`config.mk`:
```
export PLATFORM = asap7
export DESIGN_NAME = bcd_seek_ctrl
export DESIGN_NICKNAME = d
export VERILOG_FILES = /design/src/rtl/bcd_seek_ctrl.sv
export SDC_FILE = /design/constraint.sdc
export NUM_CORES = 1
export LEC_CHECK = 0
export BUFFER_PORTS_ARGS = -buffer_cell BUFx2_ASAP7_75t_R
export CORE_AREA = 1 1 8 8.2
export CORNER = TC
export CTS_CLUSTER_DIAMETER = 10
export DETAILED_ROUTE_END_ITERATION = 8
export DIE_AREA = 0 0 9 9.2
export PLACE_DENSITY = 0.8
export SLEW_MARGIN = 40
export SYNTH_ARGS = -nofsm -noshare
export SYNTH_HDL_FRONTEND = slang
export SYNTH_SLANG_ARGS = --single-unit
```
`constraint.sdc`:
```
# times in ps, capacitances in fF
create_clock -name clk -period 580 [get_ports clk]
set_input_delay 58 -clock clk [delete_from_list [all_inputs] [get_ports clk]]
set_output_delay 58 -clock clk [all_outputs]
set_load 1 [all_outputs]
```
`src/rtl/bcd_seek_ctrl.sv`:
```
// Seek controller for a single-digit up/down BCD counter: walks the counter to a target
// digit along the shortest wrap-around path, verifying every step against the counter output.
//
//  state   | meaning
//  --------+-----------------------------------------------------------
//  S_IDLE  | waiting for start
//  S_CALC  | validate operands, pick direction and step count
//  S_STEP  | one-cycle step pulse to the counter
//  S_WAIT  | settle gap, then check the counter moved exactly one digit
//  S_DONE  | one-cycle completion pulse
//  S_FAULT | sticky error, cleared only by a new start
module bcd_seek_ctrl #(
    parameter int unsigned STEP_GAP = 2
) (
    input  logic       clk,
    input  logic       reset,
    input  logic       start,
    input  logic [3:0] target,
    input  logic [3:0] cnt_in,
    output logic       step_out,
    output logic       updown_out,
    output logic       busy,
    output logic       done,
    output logic       fault
);

    localparam int unsigned      GAP_W    = (STEP_GAP > 1) ? $clog2(STEP_GAP) : 1;
    localparam logic [GAP_W-1:0] GAP_LOAD = GAP_W'(STEP_GAP - 1);

    typedef enum logic [2:0] {
        S_IDLE,
        S_CALC,
        S_STEP,
        S_WAIT,
        S_DONE,
        S_FAULT
    } state_t;

    state_t           state, state_nxt;
    logic [3:0]       tgt_r, tgt_nxt;
    logic [3:0]       cur_r, cur_nxt;
    logic [3:0]       steps_r, steps_nxt;
    logic             updown_r, updown_nxt;
    logic [GAP_W-1:0] gap_r, gap_nxt;
    logic [4:0]       dist_raw;
    logic [3:0]       up_dist;
    logic [3:0]       exp_val;

    // Upward distance modulo 10; only meaningful once both operands are known to be <= 9.
    always_comb begin
        dist_raw = {1'b0, tgt_r} + 5'd10 - {1'b0, cur_r};
        up_dist  = (dist_raw >= 5'd10) ? 4'(dist_raw - 5'd10) : dist_raw[3:0];
    end

    always_comb begin
        if (updown_r)
            exp_val = (cur_r == 4'd0) ? 4'd9 : cur_r - 4'd1;
        else
            exp_val = (cur_r == 4'd9) ? 4'd0 : cur_r + 4'd1;
    end

    always_comb begin
        state_nxt  = state;
        tgt_nxt    = tgt_r;
        cur_nxt    = cur_r;
        steps_nxt  = steps_r;
        updown_nxt = updown_r;
        gap_nxt    = gap_r;
        case (state)
            S_IDLE, S_FAULT: begin
                if (start) begin
                    tgt_nxt   = target;
                    cur_nxt   = cnt_in;
                    state_nxt = S_CALC;
                end
            end
            S_CALC: begin
                if (tgt_r > 4'd9 || cur_r > 4'd9) begin
                    state_nxt = S_FAULT;
                end else if (up_dist == 4'd0) begin
                    state_nxt = S_DONE;
                end else if (up_dist <= 4'd5) begin
                    updown_nxt = 1'b0;
                    steps_nxt  = up_dist;
                    state_nxt  = S_STEP;
                end else begin
                    updown_nxt = 1'b1;
                    steps_nxt  = 4'd10 - up_dist;
                    state_nxt  = S_STEP;
                end
            end
            S_STEP: begin
                gap_nxt   = GAP_LOAD;
                state_nxt = S_WAIT;
            end
            S_WAIT: begin
                if (gap_r != '0) begin
                    gap_nxt = gap_r - GAP_W'(1);
                end else if (cnt_in == exp_val) begin
                    cur_nxt   = exp_val;
                    steps_nxt = steps_r - 4'd1;
                    state_nxt = (steps_r == 4'd1) ? S_DONE : S_STEP;
                end else begin
                    state_nxt = S_FAULT;
                end
            end
            S_DONE:  state_nxt = S_IDLE;
            default: state_nxt = S_IDLE;
        endcase
    end

    always_ff @(posedge clk or negedge reset) begin
        if (!reset) begin
            state    <= S_IDLE;
            tgt_r    <= '0;
            cur_r    <= '0;
            steps_r  <= '0;
            updown_r <= 1'b0;
            gap_r    <= '0;
        end else begin
            state    <= state_nxt;
            tgt_r    <= tgt_nxt;
            cur_r    <= cur_nxt;
            steps_r  <= steps_nxt;
            updown_r <= updown_nxt;
            gap_r    <= gap_nxt;
        end
    end

    assign step_out   = (state == S_STEP);
    assign updown_out = updown_r;
    assign busy       = (state == S_CALC) || (state == S_STEP) || (state == S_WAIT);
    assign done       = (state == S_DONE);
    assign fault      = (state == S_FAULT);

endmodule
```
`asap7_excerpts/config.mk`:
```
# From asap7/config.mk (excerpt)
# A value set with ?= is a default, which the design's own settings replace.
export DONT_USE_CELLS          = *x1p*_ASAP7* *xp*_ASAP7*
export DONT_USE_CELLS          += SDF* ICG*
export IO_PLACER_H             ?= M4
export IO_PLACER_V             ?= M5
export MIN_ROUTING_LAYER       ?= M2
export MIN_CLK_ROUTING_LAYER   ?= M4
export MAX_ROUTING_LAYER       ?= M7
```
`asap7_excerpts/tech.lef`:
```
# From asap7/lef/asap7_tech_1x_201209.lef (excerpt)
LAYER M1
  TYPE ROUTING ;
  DIRECTION VERTICAL ;
  PITCH 0.036 ;
  WIDTH 0.018 ;
END M1
LAYER M2
  TYPE ROUTING ;
  DIRECTION HORIZONTAL ;
  WIDTH 0.018 ;
  PITCH 0.045 0.036 ;
END M2
LAYER M3
  TYPE ROUTING ;
  DIRECTION VERTICAL ;
  PITCH 0.036 ;
  WIDTH 0.018 ;
END M3
LAYER M4
  TYPE ROUTING ;
  DIRECTION HORIZONTAL ;
  PITCH 0.048 ;
  WIDTH 0.024 ;
END M4
LAYER M5
  TYPE ROUTING ;
  DIRECTION VERTICAL ;
  PITCH 0.048 ;
  WIDTH 0.024 ;
END M5
LAYER M6
  TYPE ROUTING ;
  DIRECTION HORIZONTAL ;
  PITCH 0.064 ;
  WIDTH 0.032 ;
END M6
LAYER M7
  TYPE ROUTING ;
  DIRECTION VERTICAL ;
  PITCH 0.064 ;
  WIDTH 0.032 ;
  TYPE ROUTING ;
  DIRECTION VERTICAL ;
END M7
# From asap7/lef/asap7sc7p5t_28_R_1x_220121a.lef (excerpt)
SITE asap7sc7p5t
  CLASS CORE ;
  SIZE 0.054 BY 0.270 ;
END asap7sc7p5t
```
`asap7_excerpts/setRC.tcl`:
```
# From asap7/setRC.tcl (excerpt)
# Resistance in kohm and capacitance in fF, per um of wire. Final timing uses extracted values instead.
set_layer_rc -layer M2 -resistance 4.62311E-02 -capacitance 1.84542E-01
set_layer_rc -layer M3 -resistance 3.63251E-02 -capacitance 1.53955E-01
set_layer_rc -layer M4 -resistance 2.03083E-02 -capacitance 1.89434E-01
set_layer_rc -layer M5 -resistance 1.93005E-02 -capacitance 1.71593E-01
set_layer_rc -layer M6 -resistance 1.18619E-02 -capacitance 1.76146E-01
set_layer_rc -layer M7 -resistance 1.25311E-02 -capacitance 1.47030E-01
set_wire_rc -signal -resistance 3.23151E-02 -capacitance 1.73323E-01
set_wire_rc -clock -resistance 5.13971E-02 -capacitance 1.44549E-01
```
`asap7_excerpts/cells.lib`:
```
/* Excerpt of the cell library that the flow read, with its values unchanged. It holds, for a
   selection of cell families, the type with the most instances after synthesis (run 1). Some cells
   of the worst setup path after synthesis (run 1) are included. Some of that path's arcs have their
   delay table, in full. Where several tables fit an arc's edges, the slowest sets its delay; tables
   that set no delay on this path are left out. Further tables are examples, with their first few
   index points only. All files have the units and conditions of the first. Everything else is left
   out. */
/* asap7/lib/NLDM/asap7sc7p5t_AO_RVT_TT_nldm_211120.lib.gz */
library (asap7sc7p5t_AO_RVT_TT_nldm_211120) {
  delay_model : table_lookup;
  capacitive_load_unit (1,ff);
  leakage_power_unit : "1pW";
  time_unit : "1ps";
  voltage_unit : "1V";
  input_threshold_pct_fall : 50;
  input_threshold_pct_rise : 50;
  nom_temperature : 25;
  nom_voltage : 0.7;
  output_threshold_pct_fall : 50;
  output_threshold_pct_rise : 50;
  slew_lower_threshold_pct_fall : 10;
  slew_lower_threshold_pct_rise : 10;
  slew_upper_threshold_pct_fall : 90;
  slew_upper_threshold_pct_rise : 90;
  operating_conditions (PVT_0P7V_25C) {
    process : 1;
    temperature : 25;
    voltage : 0.7;
  }
  lu_table_template (delay_template_7x7_x1) {
    variable_1 : input_net_transition;
    variable_2 : total_output_net_capacitance;
  }
  power_lut_template (power_template_7x7_x1) {
    variable_1 : input_transition_time;
    variable_2 : total_output_net_capacitance;
  }
  cell (AO21x1_ASAP7_75t_R) {
    area : 0.08748;
    leakage_power () {
      value : 121.333;
    }
    pin (Y) {
      direction : output;
      function : "(A1 * A2) + (B)";
      timing () {
        related_pin : "B";
        timing_sense : positive_unate;
        timing_type : combinational;
        when : "(!A1 * A2)";
        cell_fall (delay_template_7x7_x1) {
          index_1 ("5, 10, 20, 40, 80, 160, 320");
          index_2 ("0.72, 1.44, 2.88, 5.76, 11.52, 23.04, 46.08");
          values ( \
            "20.81, 23.8612, 29.1279, 38.7999, 57.5879, 94.9455, 169.559", \
            "22.0584, 25.1099, 30.3734, 40.0511, 58.8442, 96.2096, 170.819", \
            "24.6174, 27.6486, 32.9208, 42.6057, 61.4042, 98.7667, 173.379", \
            "28.9417, 32.0751, 37.433, 47.1668, 65.987, 103.329, 177.942", \
            "35.149, 38.4277, 43.9538, 53.8348, 72.8262, 110.203, 184.794", \
            "44.1108, 47.6239, 53.3742, 63.4855, 82.4563, 120.003, 194.66", \
            "57.3373, 61.3034, 67.5283, 77.9373, 96.9572, 134.506, 209.271" \
          );
        }
      }
      internal_power () {
        related_pin : "B";
        when : "(!A1 * !A2)";
        rise_power (power_template_7x7_x1) {
          index_1 ("5, 10");
          index_2 ("0.72, 1.44");
          values ( \
            "0.101072, 0.105126", \
            "0.096912, 0.100737" \
          );
        }
      }
    }
    pin (A1) {
      direction : input;
      capacitance : 0.556025;
    }
    pin (A2) {
      direction : input;
      capacitance : 0.57002;
    }
    pin (B) {
      direction : input;
      capacitance : 0.570737;
    }
  }
}
/* asap7/lib/NLDM/asap7sc7p5t_INVBUF_RVT_TT_nldm_220122.lib.gz */
library (asap7sc7p5t_INVBUF_RVT_TT_nldm_211120) {
  cell (INVx1_ASAP7_75t_R) {
    area : 0.04374;
    leakage_power () {
      value : 51.1588;
    }
    pin (Y) {
      direction : output;
      function : "!A";
    }
    pin (A) {
      direction : input;
      capacitance : 0.619928;
    }
  }
}
/* asap7/lib/NLDM/asap7sc7p5t_SEQ_RVT_TT_nldm_220123.lib */
library (asap7sc7p5t_SEQ_RVT_TT_nldm_220123) {
  power_lut_template (passive_power_template_7x1) {
    variable_1 : input_transition_time;
  }
  cell (DFFASRHQNx1_ASAP7_75t_R) {
    area : 0.37908;
    leakage_power () {
      value : 288.555;
    }
    pin (QN) {
      direction : output;
      function : "IQN";
    }
    pin (CLK) {
      direction : input;
      capacitance : 0.462899;
      internal_power () {
        when : "(!D * !RESETN * !SETN * !QN)";
        rise_power (passive_power_template_7x1) {
          index_1 ("5, 10");
          values ( \
            "0.267014, 0.264108" \
          );
        }
      }
    }
    pin (D) {
      direction : input;
      capacitance : 0.561679;
    }
    pin (RESETN) {
      direction : input;
      capacitance : 0.73979;
    }
    pin (SETN) {
      direction : input;
      capacitance : 1.07945;
    }
    ff (IQN,IQNN) {
      clear : "!SETN";
      clocked_on : "CLK";
      next_state : "!D";
      preset : "!RESETN";
    }
  }
}
/* asap7/lib/NLDM/asap7sc7p5t_SIMPLE_RVT_TT_nldm_211120.lib.gz */
library (asap7sc7p5t_SIMPLE_RVT_TT_nldm_211120) {
  lu_table_template (delay_template_7x7_x1) {
    variable_1 : input_net_transition;
    variable_2 : total_output_net_capacitance;
  }
  cell (AND3x1_ASAP7_75t_R) {
    area : 0.08748;
    leakage_power () {
      value : 100.76;
    }
    pin (Y) {
      direction : output;
      function : "(A * B * C)";
    }
    pin (A) {
      direction : input;
      capacitance : 0.589755;
    }
    pin (B) {
      direction : input;
      capacitance : 0.553015;
    }
    pin (C) {
      direction : input;
      capacitance : 0.55229;
    }
  }
  cell (FAx1_ASAP7_75t_R) {
    area : 0.20412;
    pin (CON) {
      direction : output;
      function : "(!A * !B) + (!A * !CI) + (!B * !CI)";
      timing () {
        related_pin : "B";
        timing_sense : negative_unate;
        timing_type : combinational;
        when : "(!A * CI)";
        cell_rise (delay_template_7x7_x1) {
          index_1 ("5, 10, 20, 40, 80, 160, 320");
          index_2 ("0.72, 1.44, 2.88, 5.76, 11.52, 23.04, 46.08");
          values ( \
            "20.7294, 26.5292, 37.8687, 60.2859, 104.902, 193.974, 371.953", \
            "22.0323, 27.8644, 39.2851, 61.7625, 106.419, 195.523, 373.518", \
            "25.1712, 31.0582, 42.4856, 65.0766, 109.92, 198.8, 376.758", \
            "31.3969, 37.3889, 48.8179, 71.462, 115.987, 204.983, 383.017", \
            "40.8673, 48.7859, 62.1696, 84.9943, 129.449, 218.753, 396.811", \
            "53.9354, 64.2032, 82.0379, 110.416, 156.685, 245.6, 424.186", \
            "71.8345, 85.1595, 108.977, 146.849, 206.758, 299.772, 477.498" \
          );
        }
      }
    }
    pin (SN) {
      direction : output;
      function : "(A * B * !CI) + (A * !B * CI) + (!A * B * CI) + (!A * !B * !CI)";
    }
    pin (A) {
      direction : input;
      capacitance : 1.82696;
    }
    pin (B) {
      direction : input;
      capacitance : 1.99671;
    }
    pin (CI) {
      direction : input;
      capacitance : 1.49446;
    }
  }
  cell (NAND3x2_ASAP7_75t_R) {
    area : 0.2916;
    pin (Y) {
      direction : output;
      function : "(!A) + (!B) + (!C)";
      timing () {
        related_pin : "B";
        timing_sense : negative_unate;
        timing_type : combinational;
        cell_fall (delay_template_7x7_x1) {
          index_1 ("5, 10, 20, 40, 80, 160, 320");
          index_2 ("1.44, 2.88, 5.76, 11.52, 23.04, 46.08, 92.16");
          values ( \
            "8.73378, 10.8104, 14.8955, 22.9978, 39.1516, 71.4343, 135.961", \
            "10.0834, 12.1917, 16.2927, 24.4053, 40.576, 72.8386, 137.39", \
            "11.9603, 14.4109, 18.7727, 26.9003, 43.0798, 75.3674, 139.91", \
            "14.5664, 17.5702, 22.6957, 31.7362, 48.0596, 80.3876, 144.788", \
            "17.6398, 21.7281, 28.4051, 39.271, 57.4048, 90.0828, 154.375", \
            "20.0326, 25.7952, 35.0435, 49.735, 72.2032, 108.975, 174.298", \
            "19.608, 27.7863, 41.0324, 61.2643, 91.8856, 137.611, 212.315" \
          );
        }
      }
    }
    pin (A) {
      direction : input;
      capacitance : 2.64384;
    }
    pin (B) {
      direction : input;
      capacitance : 2.58437;
    }
    pin (C) {
      direction : input;
      capacitance : 2.38467;
    }
  }
}
```
== Word level (Yosys, flattened, before mapping) ==
Cells that the tools add are included.

* Bits in latches: 0
* Logic and storage cells: 72
* Flip-flop bits (word level): 17
* Bits in writable memories: 0
* ROM bits: 0
* Memories: 0

* Equal/unequal tests: 13
* Multiplexer cells: 24
* Divide/modulo/power cells: 0
* $mul: 0
* Shifts and indexed selects: 0
* Reduce and logical (&&, ||, !) cells: 15
* Bitwise operators: 2
* $lt $le $gt $ge: 4
* Add/subtract/negate cells: 8

{| class="wikitable"
|+ Operators with widths
! kind !! number
|-
| $mux W4 || 12
|-
| $mux W3 || 6
|-
| $pmux W4 S2 || 2
|-
| $pmux W3 S4 || 1
|-
| $ne A2 B2 Y1 const B || 5
|-
| $gt A4 B4 Y1 const B || 2
|-
| $logic_not A4 Y1 || 2
|-
| $sub A4 B1 Y4 const B || 2
|-
| $eq A3 B2 Y1 const B || 2
|-
| $eq A3 B3 Y1 const B || 2
|-
| $reduce_bool A2 Y1 || 3
|-
| $add A4 B4 Y5 const B || 1
|-
| $ge A5 B4 Y1 const B || 1
|-
| $reduce_and A5 Y1 || 1
|-
| $sub A5 B4 Y5 || 1
|-
| $add A4 B1 Y4 const B || 1
|-
| $eq A4 B1 Y1 const B || 1
|-
| $eq A4 B4 Y1 || 1
|-
| $eq A4 B4 Y1 const B || 1
|-
| $le A4 B3 Y1 const B || 1
|-
| $reduce_and A2 Y1 || 2
|-
| $reduce_and A4 Y1 || 1
|-
| $sub A4 B4 Y4 const A || 1
|-
| $sub A4 B4 Y4 const B || 1
|-
| other kinds (9) || 13
|}

== Depth between registers and ports, before layout ==
Gate-level depths: netlist (run 1).

* Word-level depth: 9
* Depth in mapped cells: 14
* Gate-level depth less buffers: 12

== Worst setup path before layout (run 1) ==
No wires, ideal clock.

* Path type: flip-flop to flip-flop
* Start point: register cur_r[1]
* End point: register steps_r[3]
* Path slack: 69.9 ps
* Clock period less this slack: 510.1 ps
* Cell stages (with the launch flop): 14
* Arrival time: 482.1 ps
* Setup time: 28.0 ps
* Cell sequence: DFFASRHQNx1 > BUFx6f > XNOR2x2 > AO21x1 > FAx1 > BUFx3 > OR4x1 > AND2x4 > AO33x2 > BUFx6f > XOR2x2 > NAND3x2 > OA211x2 > AOI22x1

* Longest elaborated chain between the ends: 8
* Elaborated cells on any way between the ends: 25

{| class="wikitable"
|+ Ends and longest elaborated chain
! item !! line !! RTL
|-
| start, declared || 41 || <nowiki>logic [3:0] cur_r, cur_nxt;</nowiki>
|-
| start signal, assigned || 123 || <nowiki>cur_r <= cur_nxt;</nowiki>
|-
| $sub A5 B4 Y5 || 51 || <nowiki>dist_raw = {1'b0, tgt_r} + 5'd10 - {1'b0, cur_r};</nowiki>
|-
| $sub A4 B4 Y4 / $ge A5 B4 Y1 (equally long branches) || 52 || <nowiki>up_dist = (dist_raw >= 5'd10) ? 4'(dist_raw - 5'd10) : dist_raw[3:0];</nowiki>
|-
| $mux W4 || 52 ||
|-
| $sub A4 B4 Y4 / $le A4 B3 Y1 (equally long branches) || 88, 82 ||
|-
| $mux W4 || 82 || <nowiki>end else if (up_dist <= 4'd5) begin</nowiki>
|-
| $mux W4 || 80 || <nowiki>end else if (up_dist == 4'd0) begin</nowiki>
|-
| $mux W4 || 78 || <nowiki>if (tgt_r > 4'd9 || cur_r > 4'd9) begin</nowiki>
|-
| $pmux W4 S2 || 69 || <nowiki>case (state)</nowiki>
|-
| end signal, assigned || 124 || <nowiki>steps_r <= steps_nxt;</nowiki>
|-
| end, declared || 42 || <nowiki>logic [3:0] steps_r, steps_nxt;</nowiki>
|}

Several ways; a longest one is shown, not always the timed one. The select of a mux whose other input is x is not followed.
A chain may end at the register's enable or synchronous reset.

== Worst setup path after layout (run 1) ==
* Start point: register cur_r[1]
* End point: register steps_r[1]

Same word-level chain as after synthesis.

== Use of the excerpt's cells after synthesis (run 1) ==
{| class="wikitable"
|+ Instances and area
! cell !! number !! total area (µm²)
|-
| AO21x1 || 30 || 2.624
|-
| INVx1 || 23 || 1.006
|-
| AND3x1 || 19 || 1.662
|-
| DFFASRHQNx1 || 17 || 6.444
|-
| NAND3x2 || 1 || 0.292
|-
| FAx1 || 1 || 0.204
|-
| types not in the excerpt (36) || 137 || 16.271
|-
| all cells || 228 || 28.504
|}

== Worst setup path after synthesis (run 1), arc by arc ==
No wires, ideal clock.

* Path type: flip-flop to flip-flop
* Clock arrival at the launching flip-flop: 0.0 ps

{| class="wikitable"
|+ Arcs
! cell !! pins !! transitions !! input transition (ps) !! load (fF) !! cell delay (ps)
|-
| DFFASRHQNx1 || CLK -> QN || rise -> rise || 0.0 || 1.20 || 53.0
|-
| BUFx6f || A -> Y || rise -> rise || 23.9 || 7.76 || 24.6
|-
| XNOR2x2 || B -> Y || rise -> fall || 15.9 || 1.43 || 37.1
|-
| AO21x1 || B -> Y || fall -> fall || 12.0 || 2.00 || 27.6
|-
| FAx1 || B -> CON || fall -> rise || 18.6 || 1.73 || 32.9
|-
| FAx1 || CON -> SN || rise -> fall || 50.2 || 0.63 || 19.0
|-
| BUFx3 || A -> Y || fall -> fall || 25.0 || 6.14 || 30.0
|-
| OR4x1 || C -> Y || fall -> fall || 18.6 || 3.19 || 50.6
|-
| AND2x4 || B -> Y || fall -> fall || 30.8 || 1.44 || 25.4
|-
| AO33x2 || B3 -> Y || fall -> fall || 7.9 || 1.20 || 41.0
|-
| BUFx6f || A -> Y || fall -> fall || 14.7 || 6.37 || 22.0
|-
| XOR2x2 || B -> Y || fall -> rise || 12.0 || 5.37 || 44.4
|-
| NAND3x2 || B -> Y || rise -> fall || 29.4 || 3.91 || 17.6
|-
| OA211x2 || C -> Y || fall -> fall || 24.3 || 1.12 || 42.9
|-
| AOI22x1 || B2 -> Y || fall -> rise || 14.5 || 0.56 || 13.9
|}

* Arrival time: 482.1 ps
* Required time: 552.0 ps
* Path slack: 69.9 ps

==> metrics.md, run 1 <==
| Metric | Value |
|---|---|
| Critical Path End Type | `flop` |
| Share of cells above drive strength 1 | `0.2869` |
| Site Rows | `26` |
| Die extent in x | `around 9 um` |
| Die height | `a little over 9 um` |
| Critical Path Source Type | `flop` |
| Final Hold Viols | `0` |
| First-pass GRT wire length | `between 800 and 900 um` |
| Core Area | `48.90 um^2` |
| CP Max Fanout | `8` |
| Final WL | `approximately 500 um` |
| Yosys top cell by area | `DFFASRHQNx1` |
| Total GRT Usage | `0.07933` |
| H-tree depth | `1` |
| Via/cell ratio | `7.013` |
| Top cells by count, synth | `AO21x1 (30), INVx1 (23), AND3x1 (19)` |
| 1st-iter DRT viols | `55` |
| DPL Wire Length | `394.5 um` |
| Clock Skew | `approximately 4.5 ps` |
| Vias in the first global route | `1857` |
| Asr flop ratio synth | `1.000` |
| Final Wtd Congestion | `0.5522` |
| M4 Track Usage GR | `0.01582` |
| Max_slew headroom | `0.5770` |
| Ys Warns | `1` |
| Status | `complete, no violations` |
| Initial Util | `0.5829` |
| Antenna-violating nets left | `0` |
| Worst EP required | `about 600 ps` |
| Final max-slew violation count | `0` |
| Max_cap viols | `0` |
| Buffers on Ports | `15` |
| Register area share after synthesis | `0.2261` |
| Largest net degree at the start of global routing | `18` |
| Hold WS | `11.32 ps` |
| Synthesized area | `28.50 um^2` |
| Setup TNS | `0 ps` |
| Vias | `2125` |
| GRT overflow | `0` |
| Remaining DRCs | `0` |
| Count leader, synth | `AO21x1` |
| FMAX | `1884 MHz` |
| Setup Buffers After CTS | `0` |
| Ranking of synthesized cells by area | `DFFASRHQNx1 (23%), AO21x1 (9.2%), AND3x1 (5.8%)` |
| Syn Inst Count | `228` |
| Synth top area share | `0.2261` |
| Worst skew pair latency | `~47 ps` |
| Cells resized by post-CTS repair | `0` |
| CTS Buf Count | `3` |
| Worst slew pin tran | `135.4 ps` |
| R2r setup slk | `roughly 49 ps` |
| Mean post-synth cell area | `~0.13 um^2` |
| Final Cycle Share | `0.9150` |
| Top_reg_cell synth | `DFFASRHQNx1` |
| GR Util M3 | `0.1560` |
| Sink Count | `17` |
| Clock transition at path regs | `36 ps` |
| Synth-to-layout area growth | `8.695%` |
| GRT busiest layer | `M2` |
| Setup-failing EPs final | `0` |
| CTS max path bufs | `2` |
| RSZ-0062 raised after global routing | `false` |
| WL/cell | `between 1.5 and 2 um` |
| Final Critical Period | `between 500 and 600 ps` |
| Synth unique cells | `42` |
| CP arrival | `563 ps` |
| Full die area | `approximately 83 um^2` |
| Clk Tree Root Cell | `BUFx2` |
| Hold-fix buffer count after cts | `0` |
| Drt first pass iters | `3` |
| IO Pins | `16` |
| Setup CP Type | `reg2reg` |
| Hold WC Path Type | `in2async` |
| M2 global-route usage | `0.1916` |
| Antenna Cells | `0` |
| Post-synthesis register bit count | `17` |
| CTS tree | `built` |
| Nets@finish | `264` |
## kinds of logic (layout without fill, tap and decap cells)
family / count (synthesis) / after routing / share of synthesized area
buffers and inverters: 40 / 47 / 0.09054
other: 1 / 17 / 0.001535
adders and majority gates: 1 / 1 / 0.007161
xor gates and xnor gates: 15 / 15 / 0.08491
DFF: 17 / 17 / 0.2261
and+or+nand+nor: 74 / 74 / 0.2481
AOI/OAI and AO/OA: 80 / 80 / 0.3417
## final timing paths
| check | endpoint | startpoint | depth (start not counted) |
|---|---|---|---|
| worst min-delay path | gap_r | reset | 1 |
| min in group clk | tgt_r[3] | target[3] | 2 |
| worst max-delay path | steps_r[1] | cur_r[1] | 10 |
| worst min register to register | steps_r[3] | steps_r[3] | 1 |
| worst max register to register | steps_r[1] | cur_r[1] | 10 |
| max in group asynchronous | tgt_r[0] | reset | 1 |
## registers in the layout, indices dropped and copies added (netlist names)
register,count
cur_r,4
steps_r,4
tgt_r,4
state,3
gap_r,1
updown_out,1
## placed cells by master (no fill, tap or decap), types with 2 or more instances in the layout
| cell | instances |
|---|---|
| OR4x1 | 4 |
| NOR2x1 | 7 |
| XNOR2x2 | 9 |
| AND4x1 | 4 |
| AND3x1 | 19 |
| DFFASRHQNx1 | 17 |
| AND2x2 | 6 |
| BUFx2 | 18 |
| BUFx3 | 5 |
| OA211x2 | 2 |
| AOI21x1 | 7 |
| OA31x2 | 2 |
| XOR2x2 | 5 |
| OR2x2 | 4 |
| AOI22x1 | 3 |
| OAI21x1 | 9 |
| TIEHIx1 | 17 |
| NAND2x1 | 12 |
| AO21x1 | 30 |
| AOI211x1 | 7 |
| OA21x2 | 10 |
| INVx1 | 23 |
| AO31x2 | 3 |
| OR3x1 | 11 |
## worst max-delay path, cell delays in order (launching register included)
cell and delay, ps:
DFFASRHQNx1 87, XNOR2x2 46, AO21x1 28, FAx1 72, OR4x1 61, AND2x4 27, AO33x2 55, XOR2x2 53
NAND3x2 19, NAND2x1 34, OA22x2 32
## metrics by stage
| stage | setup slack [ps] | cell area (um^2) | utilization | instances |
|---|---|---|---|---|
| floorplan | 69.92 | 29.20 | - | 244 |
| global placement | 63.39 | 30.68 | 0.6273 | 299 |
| detailed placement | 53.44 | 30.68 | 0.6273 | 299 |
| CTS | 49.93 | 30.98 | 0.6336 | 303 |
| global route | 32.33 | 30.98 | 0.6336 | 303 |
| finish | 49.29 | 30.98 | 0.6336 | 303 |
## layout make-up
class | instances | area [um^2]
Fill cell | 290 | 17.92
Clock buffer | 3 | 0.2187
Tie cell | 17 | 0.7436
Inverter | 23 | 1.006
Timing Repair Buffer | 20 | 1.531
Tap cell | 52 | 1.516
Multi-Input combinational cell | 170 | 19.44
Sequential cell | 17 | 6.444
Clock inverter | 1 | 0.08748
## routing by layer
metal  wire [um]  share of wire  up-vias
M1             -              -      833
M7             0              0        -
M5            12          0.024        0
M2           196           0.39     1179
M4            36          0.071       14
M3           260           0.51       99
M6             0              0        0
Power of run 1 is left out: the tool's default activity adds up to more than one toggle a clock period on the data nets, which glitch-free logic cannot reach.
==> run 2, diff against run 1 <==
--- a/config.mk
+++ b/config.mk
@@ -6,12 +6,12 @@
 export NUM_CORES = 1
 export LEC_CHECK = 0
 export BUFFER_PORTS_ARGS = -buffer_cell BUFx2_ASAP7_75t_R
-export CORE_AREA = 1 1 8 8.2
+export CORE_AREA = 1 1 8.9 9.1
 export CORNER = TC
 export CTS_CLUSTER_DIAMETER = 10
 export DETAILED_ROUTE_END_ITERATION = 8
-export DIE_AREA = 0 0 9 9.2
-export PLACE_DENSITY = 0.8
+export DIE_AREA = 0 0 9.9 10.1
+export PLACE_DENSITY = 0.66
 export SLEW_MARGIN = 40
 export SYNTH_ARGS = -nofsm -noshare
 export SYNTH_HDL_FRONTEND = slang
==> run 2 against run 1 <==
Maximum frequency is 0.53% lower; worst setup slack worse by 2.8 ps; sequential cell count stayed put; non-clock buffer count is 1 higher; via count is 1.7% higher; first-iteration DRC count is 29% lower; core utilization is 12 points lower.
==> metrics.md, run 2 (synthesized netlist as in run 1, its figures left out) <==
| Metric | Value |
|---|---|
| Post-route cell area | `31.36 um^2 (+1.2%)` |
| Setup TNS | `0 ps (unchanged)` |
| Crit-path max cell delay | `87 ps (about the same)` |
| GRT overflow | `0 (unchanged)` |
| Max_cap viols | `0 (unchanged)` |
| Clk Tree Root Cell | `BUFx2` |
| First-pass GRT wire length | `891 um (+5.2%)` |
| WL/cell | `1.771 um (+6.3%)` |
| Buffers & Inverters on Critical Path | `0 (unchanged)` |
| CP delay by family, top | `simple AND/OR/NAND/NOR gates` |
| Commonest non-fill, non-tap cell in the layout | `AO21x1` |
| Site Rows | `29 (+12%)` |
| Most frequent cells in the layout | `AO21x1 (30), INVx1 (23), AND3x1 (19), BUFx2 (18)` |
| Antenna Cells | `0 (unchanged)` |
| Setup Buffers After CTS | `0 (unchanged)` |
| Cells resized by post-CTS repair | `0 (unchanged)` |
| Drt first pass iters | `4 (+1)` |
| Largest net degree at the start of global routing | `18 (unchanged)` |
| CP Max Fanout | `8 (unchanged)` |
| Die extent in x | `9.900 um (+10%)` |
| Status | `complete, no violations` |
| Synth-to-layout area growth | `10.03%` |
| Die height | `10.10 um (+9.8%)` |
| Final setup margin | `46.46 ps (-2.827 ps)` |
| Full die area | `99.99 um^2 (+21%)` |
| Hold WC Path Type | `in2async` |
| IO Pins | `16 (unchanged)` |
| Placed cell area | `30.94 um^2 (+0.86%)` |
| Antenna-violating nets left | `0 (unchanged)` |
| Remaining DRCs | `0 (unchanged)` |
| Pre-CTS WS | `55.71 ps (+2.272 ps)` |
| Reg-to-Reg Start | `cur_r[1]` |
| CTS max path bufs | `2 (unchanged)` |
| Vias in the first global route | `1900 (+2.3%)` |
| Clock Skew | `4.796 ps (+0.2841 ps)` |
| CTS Buf Count | `3 (unchanged)` |
| Worst slew pin tran | `134.8 ps (-0.5961 ps)` |
| Final Cycle Share | `0.9199 (+0.004874)` |
| Final Wtd Congestion | `0.5490 (-0.58%)` |
| Sink Count | `17 (unchanged)` |
| M2 Wirelength | `211 um (+7.7%)` |
| Critical path, cell by cell | `XNOR2x2 -> AO21x1 -> FAx1 -> OR4x1 -> AND2x4 -> AO33x2 -> XOR2x2 -> NAND3x2 -> NAND2x1 -> OA22x2` |
| Final max-slew violation count | `0 (unchanged)` |
| Hold-fix buffer count after cts | `0 (unchanged)` |
| Nets@finish | `265 (+0.38%)` |
| Initial Util | `0.4649 (-0.1180)` |
| Max_slew headroom | `0.5789 (+0.001862)` |
| Final Critical Period | `533.5 ps (+2.827 ps)` |
| Final Hold Viols | `0 (unchanged)` |
| CP arrival | `567 ps (+4 ps)` |
| H-tree depth | `1 (unchanged)` |
| M3 wire length | `277 um (+6.5%)` |
| Via/cell ratio | `6.971 (-0.60%)` |
| Critical path's slowest cell | `DFFASRHQNx1` |
| Core Area | `61.31 um^2 (+25%)` |
| Setup CP Type | `reg2reg` |
| FMAX | `1874 MHz (-0.53%)` |
| DPL Wire Length | `420.7 um (+6.6%)` |
| Worst EP required | `614 ps (about the same)` |
| Setup-failing EPs final | `0 (unchanged)` |
| Buffers on Ports | `15 (unchanged)` |
| Final WL | `549 um (+8.7%)` |
| RSZ-0062 raised after global routing | `false` |
| Clock transition at path regs | `37 ps (about the same)` |
| Vias | `2161 (+1.7%)` |
| Biggest registers after layout | `cur_r x4, steps_r x4, tgt_r x4` |
| 1st-iter DRT viols | `39 (-29%)` |
| Worst skew pair latency | `47 ps (about the same)` |
| Share of cells above drive strength 1 | `0.2897 (+0.002830)` |
| M4 WL | `50 um (+39%)` |
| Launch point of the worst path | `cur_r[1]` |
| CTS tree | `built` |
| Critical Path Source Type | `flop` |
| Total GRT Usage | `0.06898 (-0.01035)` |
| Critical Path End Type | `flop` |
## run 2: cell types whose count changed in the layout (fill, tap and decap cells not counted)
| cell | delta |
|---|---|
| INVx4 | -1 |
| BUFx3 | +1 |
| BUFx10 | +1 |
## run 2: worst paths after layout
path | end | slack [ps] | cells past startpoint
setup / recovery | steps_r[1] | 46 | 10
hold reg to reg | steps_r[3] | 63 | 1
hold / removal | gap_r | 12 | 1
max in group asynchronous | tgt_r[2] | 542 | 1
setup reg to reg | steps_r[1] | 46 | 10
min in group clk | tgt_r[0] | 26 | 2
## run 2: final cells by class
type	count	area [um^2]
tie	17	0.7436
clock buffer	4	0.4228
timing repair buffer	21	1.618
sequential	17	6.444
fill	361	29.95
tap	58	1.691
inverter	23	1.006
multi-input combinational	170	19.44
## run 2: routing by layer
metal  global-route usage  up-vias  share of wire
M7                      0        -              0
M6                      0        0              0
M5                0.01510        0          0.018
M4                0.01460       11          0.091
M3                 0.1388      124           0.50
M2                 0.1656     1191           0.38
M1                      -      835              -
## run 2: stage by stage
stage | cells | utilization | hold WS [ps]
after floorplan | 244 | - | 36.84
after global placement | 306 | 0.5046 | 64.78
after detailed placement | 306 | 0.5046 | 64.97
after CTS | 310 | 0.5115 | 13.83
after global routing | 310 | 0.5115 | 12.51
final | 310 | 0.5115 | 12.30
Power of run 2 is left out for the same reason.
==> run 3, diff against run 2 <==
--- a/config.mk
+++ b/config.mk
@@ -5,13 +5,14 @@
 export SDC_FILE = /design/constraint.sdc
 export NUM_CORES = 1
 export LEC_CHECK = 0
+export ABC_AREA = 1
 export BUFFER_PORTS_ARGS = -buffer_cell BUFx2_ASAP7_75t_R
-export CORE_AREA = 1 1 8.9 9.1
+export CORE_AREA = 1 1 9 9.2
 export CORNER = TC
 export CTS_CLUSTER_DIAMETER = 10
 export DETAILED_ROUTE_END_ITERATION = 8
-export DIE_AREA = 0 0 9.9 10.1
-export PLACE_DENSITY = 0.66
+export DIE_AREA = 0 0 10 10.2
+export PLACE_DENSITY = 0.67
 export SLEW_MARGIN = 40
 export SYNTH_ARGS = -nofsm -noshare
 export SYNTH_HDL_FRONTEND = slang
==> run 3 against run 2 <==
Global-route usage fell by 0.39 points; die area rose by 2.0%; clock skew is 1.3 ps lower; synthesized cell count rose by 12%; sequential cell count is the same; sequential share of layout area fell by 1.0 points; final cell count rose by 11%; critical path type unchanged; critical endpoint is now updown_out; largest cell class unchanged.
==> metrics.md, run 3 <==
| Metric | Value |
|---|---|
| Top_reg_cell synth | `DFFASRHQNx1` |
| Crit-path max cell delay | `103 ps (+16 ps)` |
| CTS tree | `built` |
| Post-synthesis compound-gate area fraction | `0.2784 (-0.06326)` |
| Remaining DRCs | `0 (unchanged)` |
| Share of cells above drive strength 1 | `0.2316 (-0.05810)` |
| Biggest registers after layout | `cur_r x4, steps_r x4, tgt_r x4` |
| R2r setup slk | `33 ps (-14 ps)` |
| XOR/XNOR Fraction of Synth Area | `0.07059 (-0.01432)` |
| Reg-to-Reg Start | `cur_r[1]` |
| Clk Tree Root Cell | `BUFx2` |
| Mean post-synth cell area | `0.1166 um^2 (-6.7%)` |
| Sink Count | `17 (unchanged)` |
| Clock transition at path regs | `32 ps (-5 ps)` |
| IO Pins | `16 (unchanged)` |
| CP delay by family, top | `compound AO/OA/AOI/OAI gates` |
| DPL Wire Length | `424.2 um (+0.83%)` |
| Yosys top cell by area | `DFFASRHQNx1` |
| Post-synthesis register bit count | `17 (unchanged)` |
| Max_slew headroom | `0.5839 (+0.004988)` |
| Buffers on Ports | `15 (unchanged)` |
| FF+latch area | `6.444 um^2 (unchanged)` |
| Die extent in x | `10 um (+1.0%)` |
| Drt first pass iters | `3 (-1)` |
| Status | `complete, no violations` |
| Area of the multi-input gates | `20.46 um^2 (+5.3%)` |
| Synthesized area | `29.74 um^2 (+4.3%)` |
| Setup-failing EPs final | `0 (unchanged)` |
| Most frequent cells in the layout | `INVx1 (38), NAND2x1 (31), NOR2x1 (29), OAI21x1 (28), BUFx2 (19)` |
| Synth top area share | `0.2167 (-0.009420)` |
| RSZ-0062 raised after global routing | `false` |
| Critical path's slowest cell | `FAx1` |
| 1st-iter DRT viols | `25 (-36%)` |
| Full die area | `102.0 um^2 (+2.0%)` |
| Syn Inst Count | `255 (+12%)` |
| GRT overflow | `0 (unchanged)` |
| Clock Skew | `3.531 ps (-1.265 ps)` |
| Main combinational cell family by area after synthesis | `simple AND/OR/NAND/NOR gates` |
| Buffers & Inverters on Critical Path | `0 (unchanged)` |
| CTS Buf Count | `3 (unchanged)` |
| Setup TNS | `0 ps (unchanged)` |
| Worst EP required | `614 ps (about the same)` |
| Synth unique cells | `30 (-29%)` |
| Initial Util | `0.4626 (-0.002343)` |
| Critical Path End Type | `flop` |
| Final Cycle Share | `0.9433 (+0.02337)` |
| Setup CP Type | `reg2reg` |
| Antenna-violating nets left | `0 (unchanged)` |
| Die height | `10.20 um (+0.99%)` |
| Core Util, Final | `0.5134 (+0.001845)` |
| Synth-to-layout area growth | `10.98%` |
| RR Endpoint | `updown_out` |
| Worst slew pin tran | `133.2 ps (-1.596 ps)` |
| Asr flop ratio synth | `1.000 (unchanged)` |
| Final Wtd Congestion | `0.5266 (-4.1%)` |
| Vias in the first global route | `2006 (+5.6%)` |
| Critical Path Source Type | `flop` |
| Critical path, cell by cell | `XOR2x1 -> NAND2x2 -> FAx1 -> AOI21x1 -> AOI21x1 -> AOI21x1 -> NAND2x1 -> NAND2x1 -> NOR2x1 -> AO21x1 -> NAND2x1 -> OA21x2` |
| CTS max path bufs | `2 (unchanged)` |
| Top cells by count, synth | `INVx1 (38), NAND2x1 (31), NOR2x1 (29)` |
| Register area share after synthesis | `0.2167 (-0.009420)` |
| Count leader, synth | `INVx1` |
| Adder-cell share of the synthesized area | `0.006863 (-0.0002984)` |
| Core Area | `64.30 um^2 (+4.9%)` |
| Post-synthesis simple-gate area fraction | `0.3319 (+0.08378)` |
| WL/cell | `1.470 um (-17%)` |
| Worst skew pair latency | `46 ps (-2 ps)` |
| Antenna Cells | `0 (unchanged)` |
| Final max-slew violation count | `0 (unchanged)` |
| Final Critical Period | `547.1 ps (+13.56 ps)` |
| Largest net degree at the start of global routing | `18 (unchanged)` |
| Ys Warns | `1 (unchanged)` |
| Commonest non-fill, non-tap cell in the layout | `INVx1` |
| Total GRT Usage | `0.06506 (-0.003918)` |
| Non-filler cells, final | `345 (+11%)` |
| Max_cap viols | `0 (unchanged)` |
| Ranking of synthesized cells by area | `DFFASRHQNx1 (22%), OAI21x1 (11%), NAND2x1 (9.1%)` |
| First-pass GRT wire length | `849 um (-4.7%)` |
| Site Rows | `30 (+3.4%)` |
| Vias | `2068 (-4.3%)` |
| # fillers | `378 (+4.7%)` |
| CP arrival | `581 ps (+14 ps)` |
| CP Max Fanout | `7 (-1)` |
| H-tree depth | `1 (unchanged)` |
| Final Hold Viols | `0 (unchanged)` |
| Final WL | `507 um (-7.7%)` |
| Placed cells | `341 (+11%)` |
| Hold WC Path Type | `in2async` |
| Nets@finish | `298 (+12%)` |
| FMAX | `1828 MHz (-2.5%)` |
| Via/cell ratio | `5.994 (-14%)` |
| Worst r2r path cells | `12 (+2)` |
[run 3: cell types whose count changed after synthesis, moves of 6 or more]
| cell | delta |
|---|---|
| NAND2x2 | +10 |
| OR3x1 | -11 |
| AND3x1 | -6 |
| NOR2x1 | +22 |
| AO21x1 | -12 |
| NAND2x1 | +19 |
| BUFx2 | -7 |
| INVx1 | +15 |
| OAI21x1 | +19 |
| AOI21x1 | +8 |
[run 3: worst max-delay path by stage]
stage | start | endpoint | slack, ps | cells past startpoint
after floorplan | cur_r[1] | updown_out | 95 | 13
after global placement | cur_r[1] | steps_r[1] | 44 | 12
after detailed placement | cur_r[1] | updown_out | 36 | 12
after CTS | cur_r[1] | updown_out | 31 | 12
after global routing | cur_r[1] | updown_out | 0.4 | 12
final | cur_r[1] | updown_out | 33 | 12
[run 3: cells by family (layout without fill, tap and decap cells)]
family	count (synthesis)	count (layout)
buffers and inverters	51	65
AND/OR/NAND/NOR	98	98
flip-flops	17	17
AO/OA/AOI/OAI	74	74
adder cells (fa/ha/maj)	1	1
XOR/XNOR	13	13
other	1	17
[run 3: timing repair]
action / CTS / global route
endpoints found under the hold margin: 0 / 0
endpoints found under the setup margin: 0 / 2
hold buffers: 0 / 0
resized for setup: 0 / 0
setup buffers: 0 / 0
[run 3: area by class of cell]
cell class	instances	area share
tie cells	17	0.02253
inverters	44	0.06228
multi-input cells	186	0.6197
well taps	60	0.05300
clock buffers	4	0.008834
repair buffers	17	0.03843
flip-flops and latches	17	0.1952
[run 3: layer usage]
layer,GRT usage,wire length [um],vias to the layer above
M2,0.1399,191,1111
M6,0,0,0
M3,0.1424,262,92
M5,0.01714,12,0
M4,0.01322,40,14
M7,0,0,-
M1,-,-,851
[run 3: per-stage QoR]
step / hold WS, ps / setup WS, ps / instance area [um^2]
CTS: 15.41 / 31.24 / 33.01
global placement: 70.61 / 43.75 / 32.72
floorplan: 36.84 / 94.92 / 30.44
detailed placement: 71.44 / 35.58 / 32.72
finish: 15.35 / 32.90 / 33.01
global route: 14.90 / 0.4435 / 33.01
Power of run 3 is left out for the same reason.
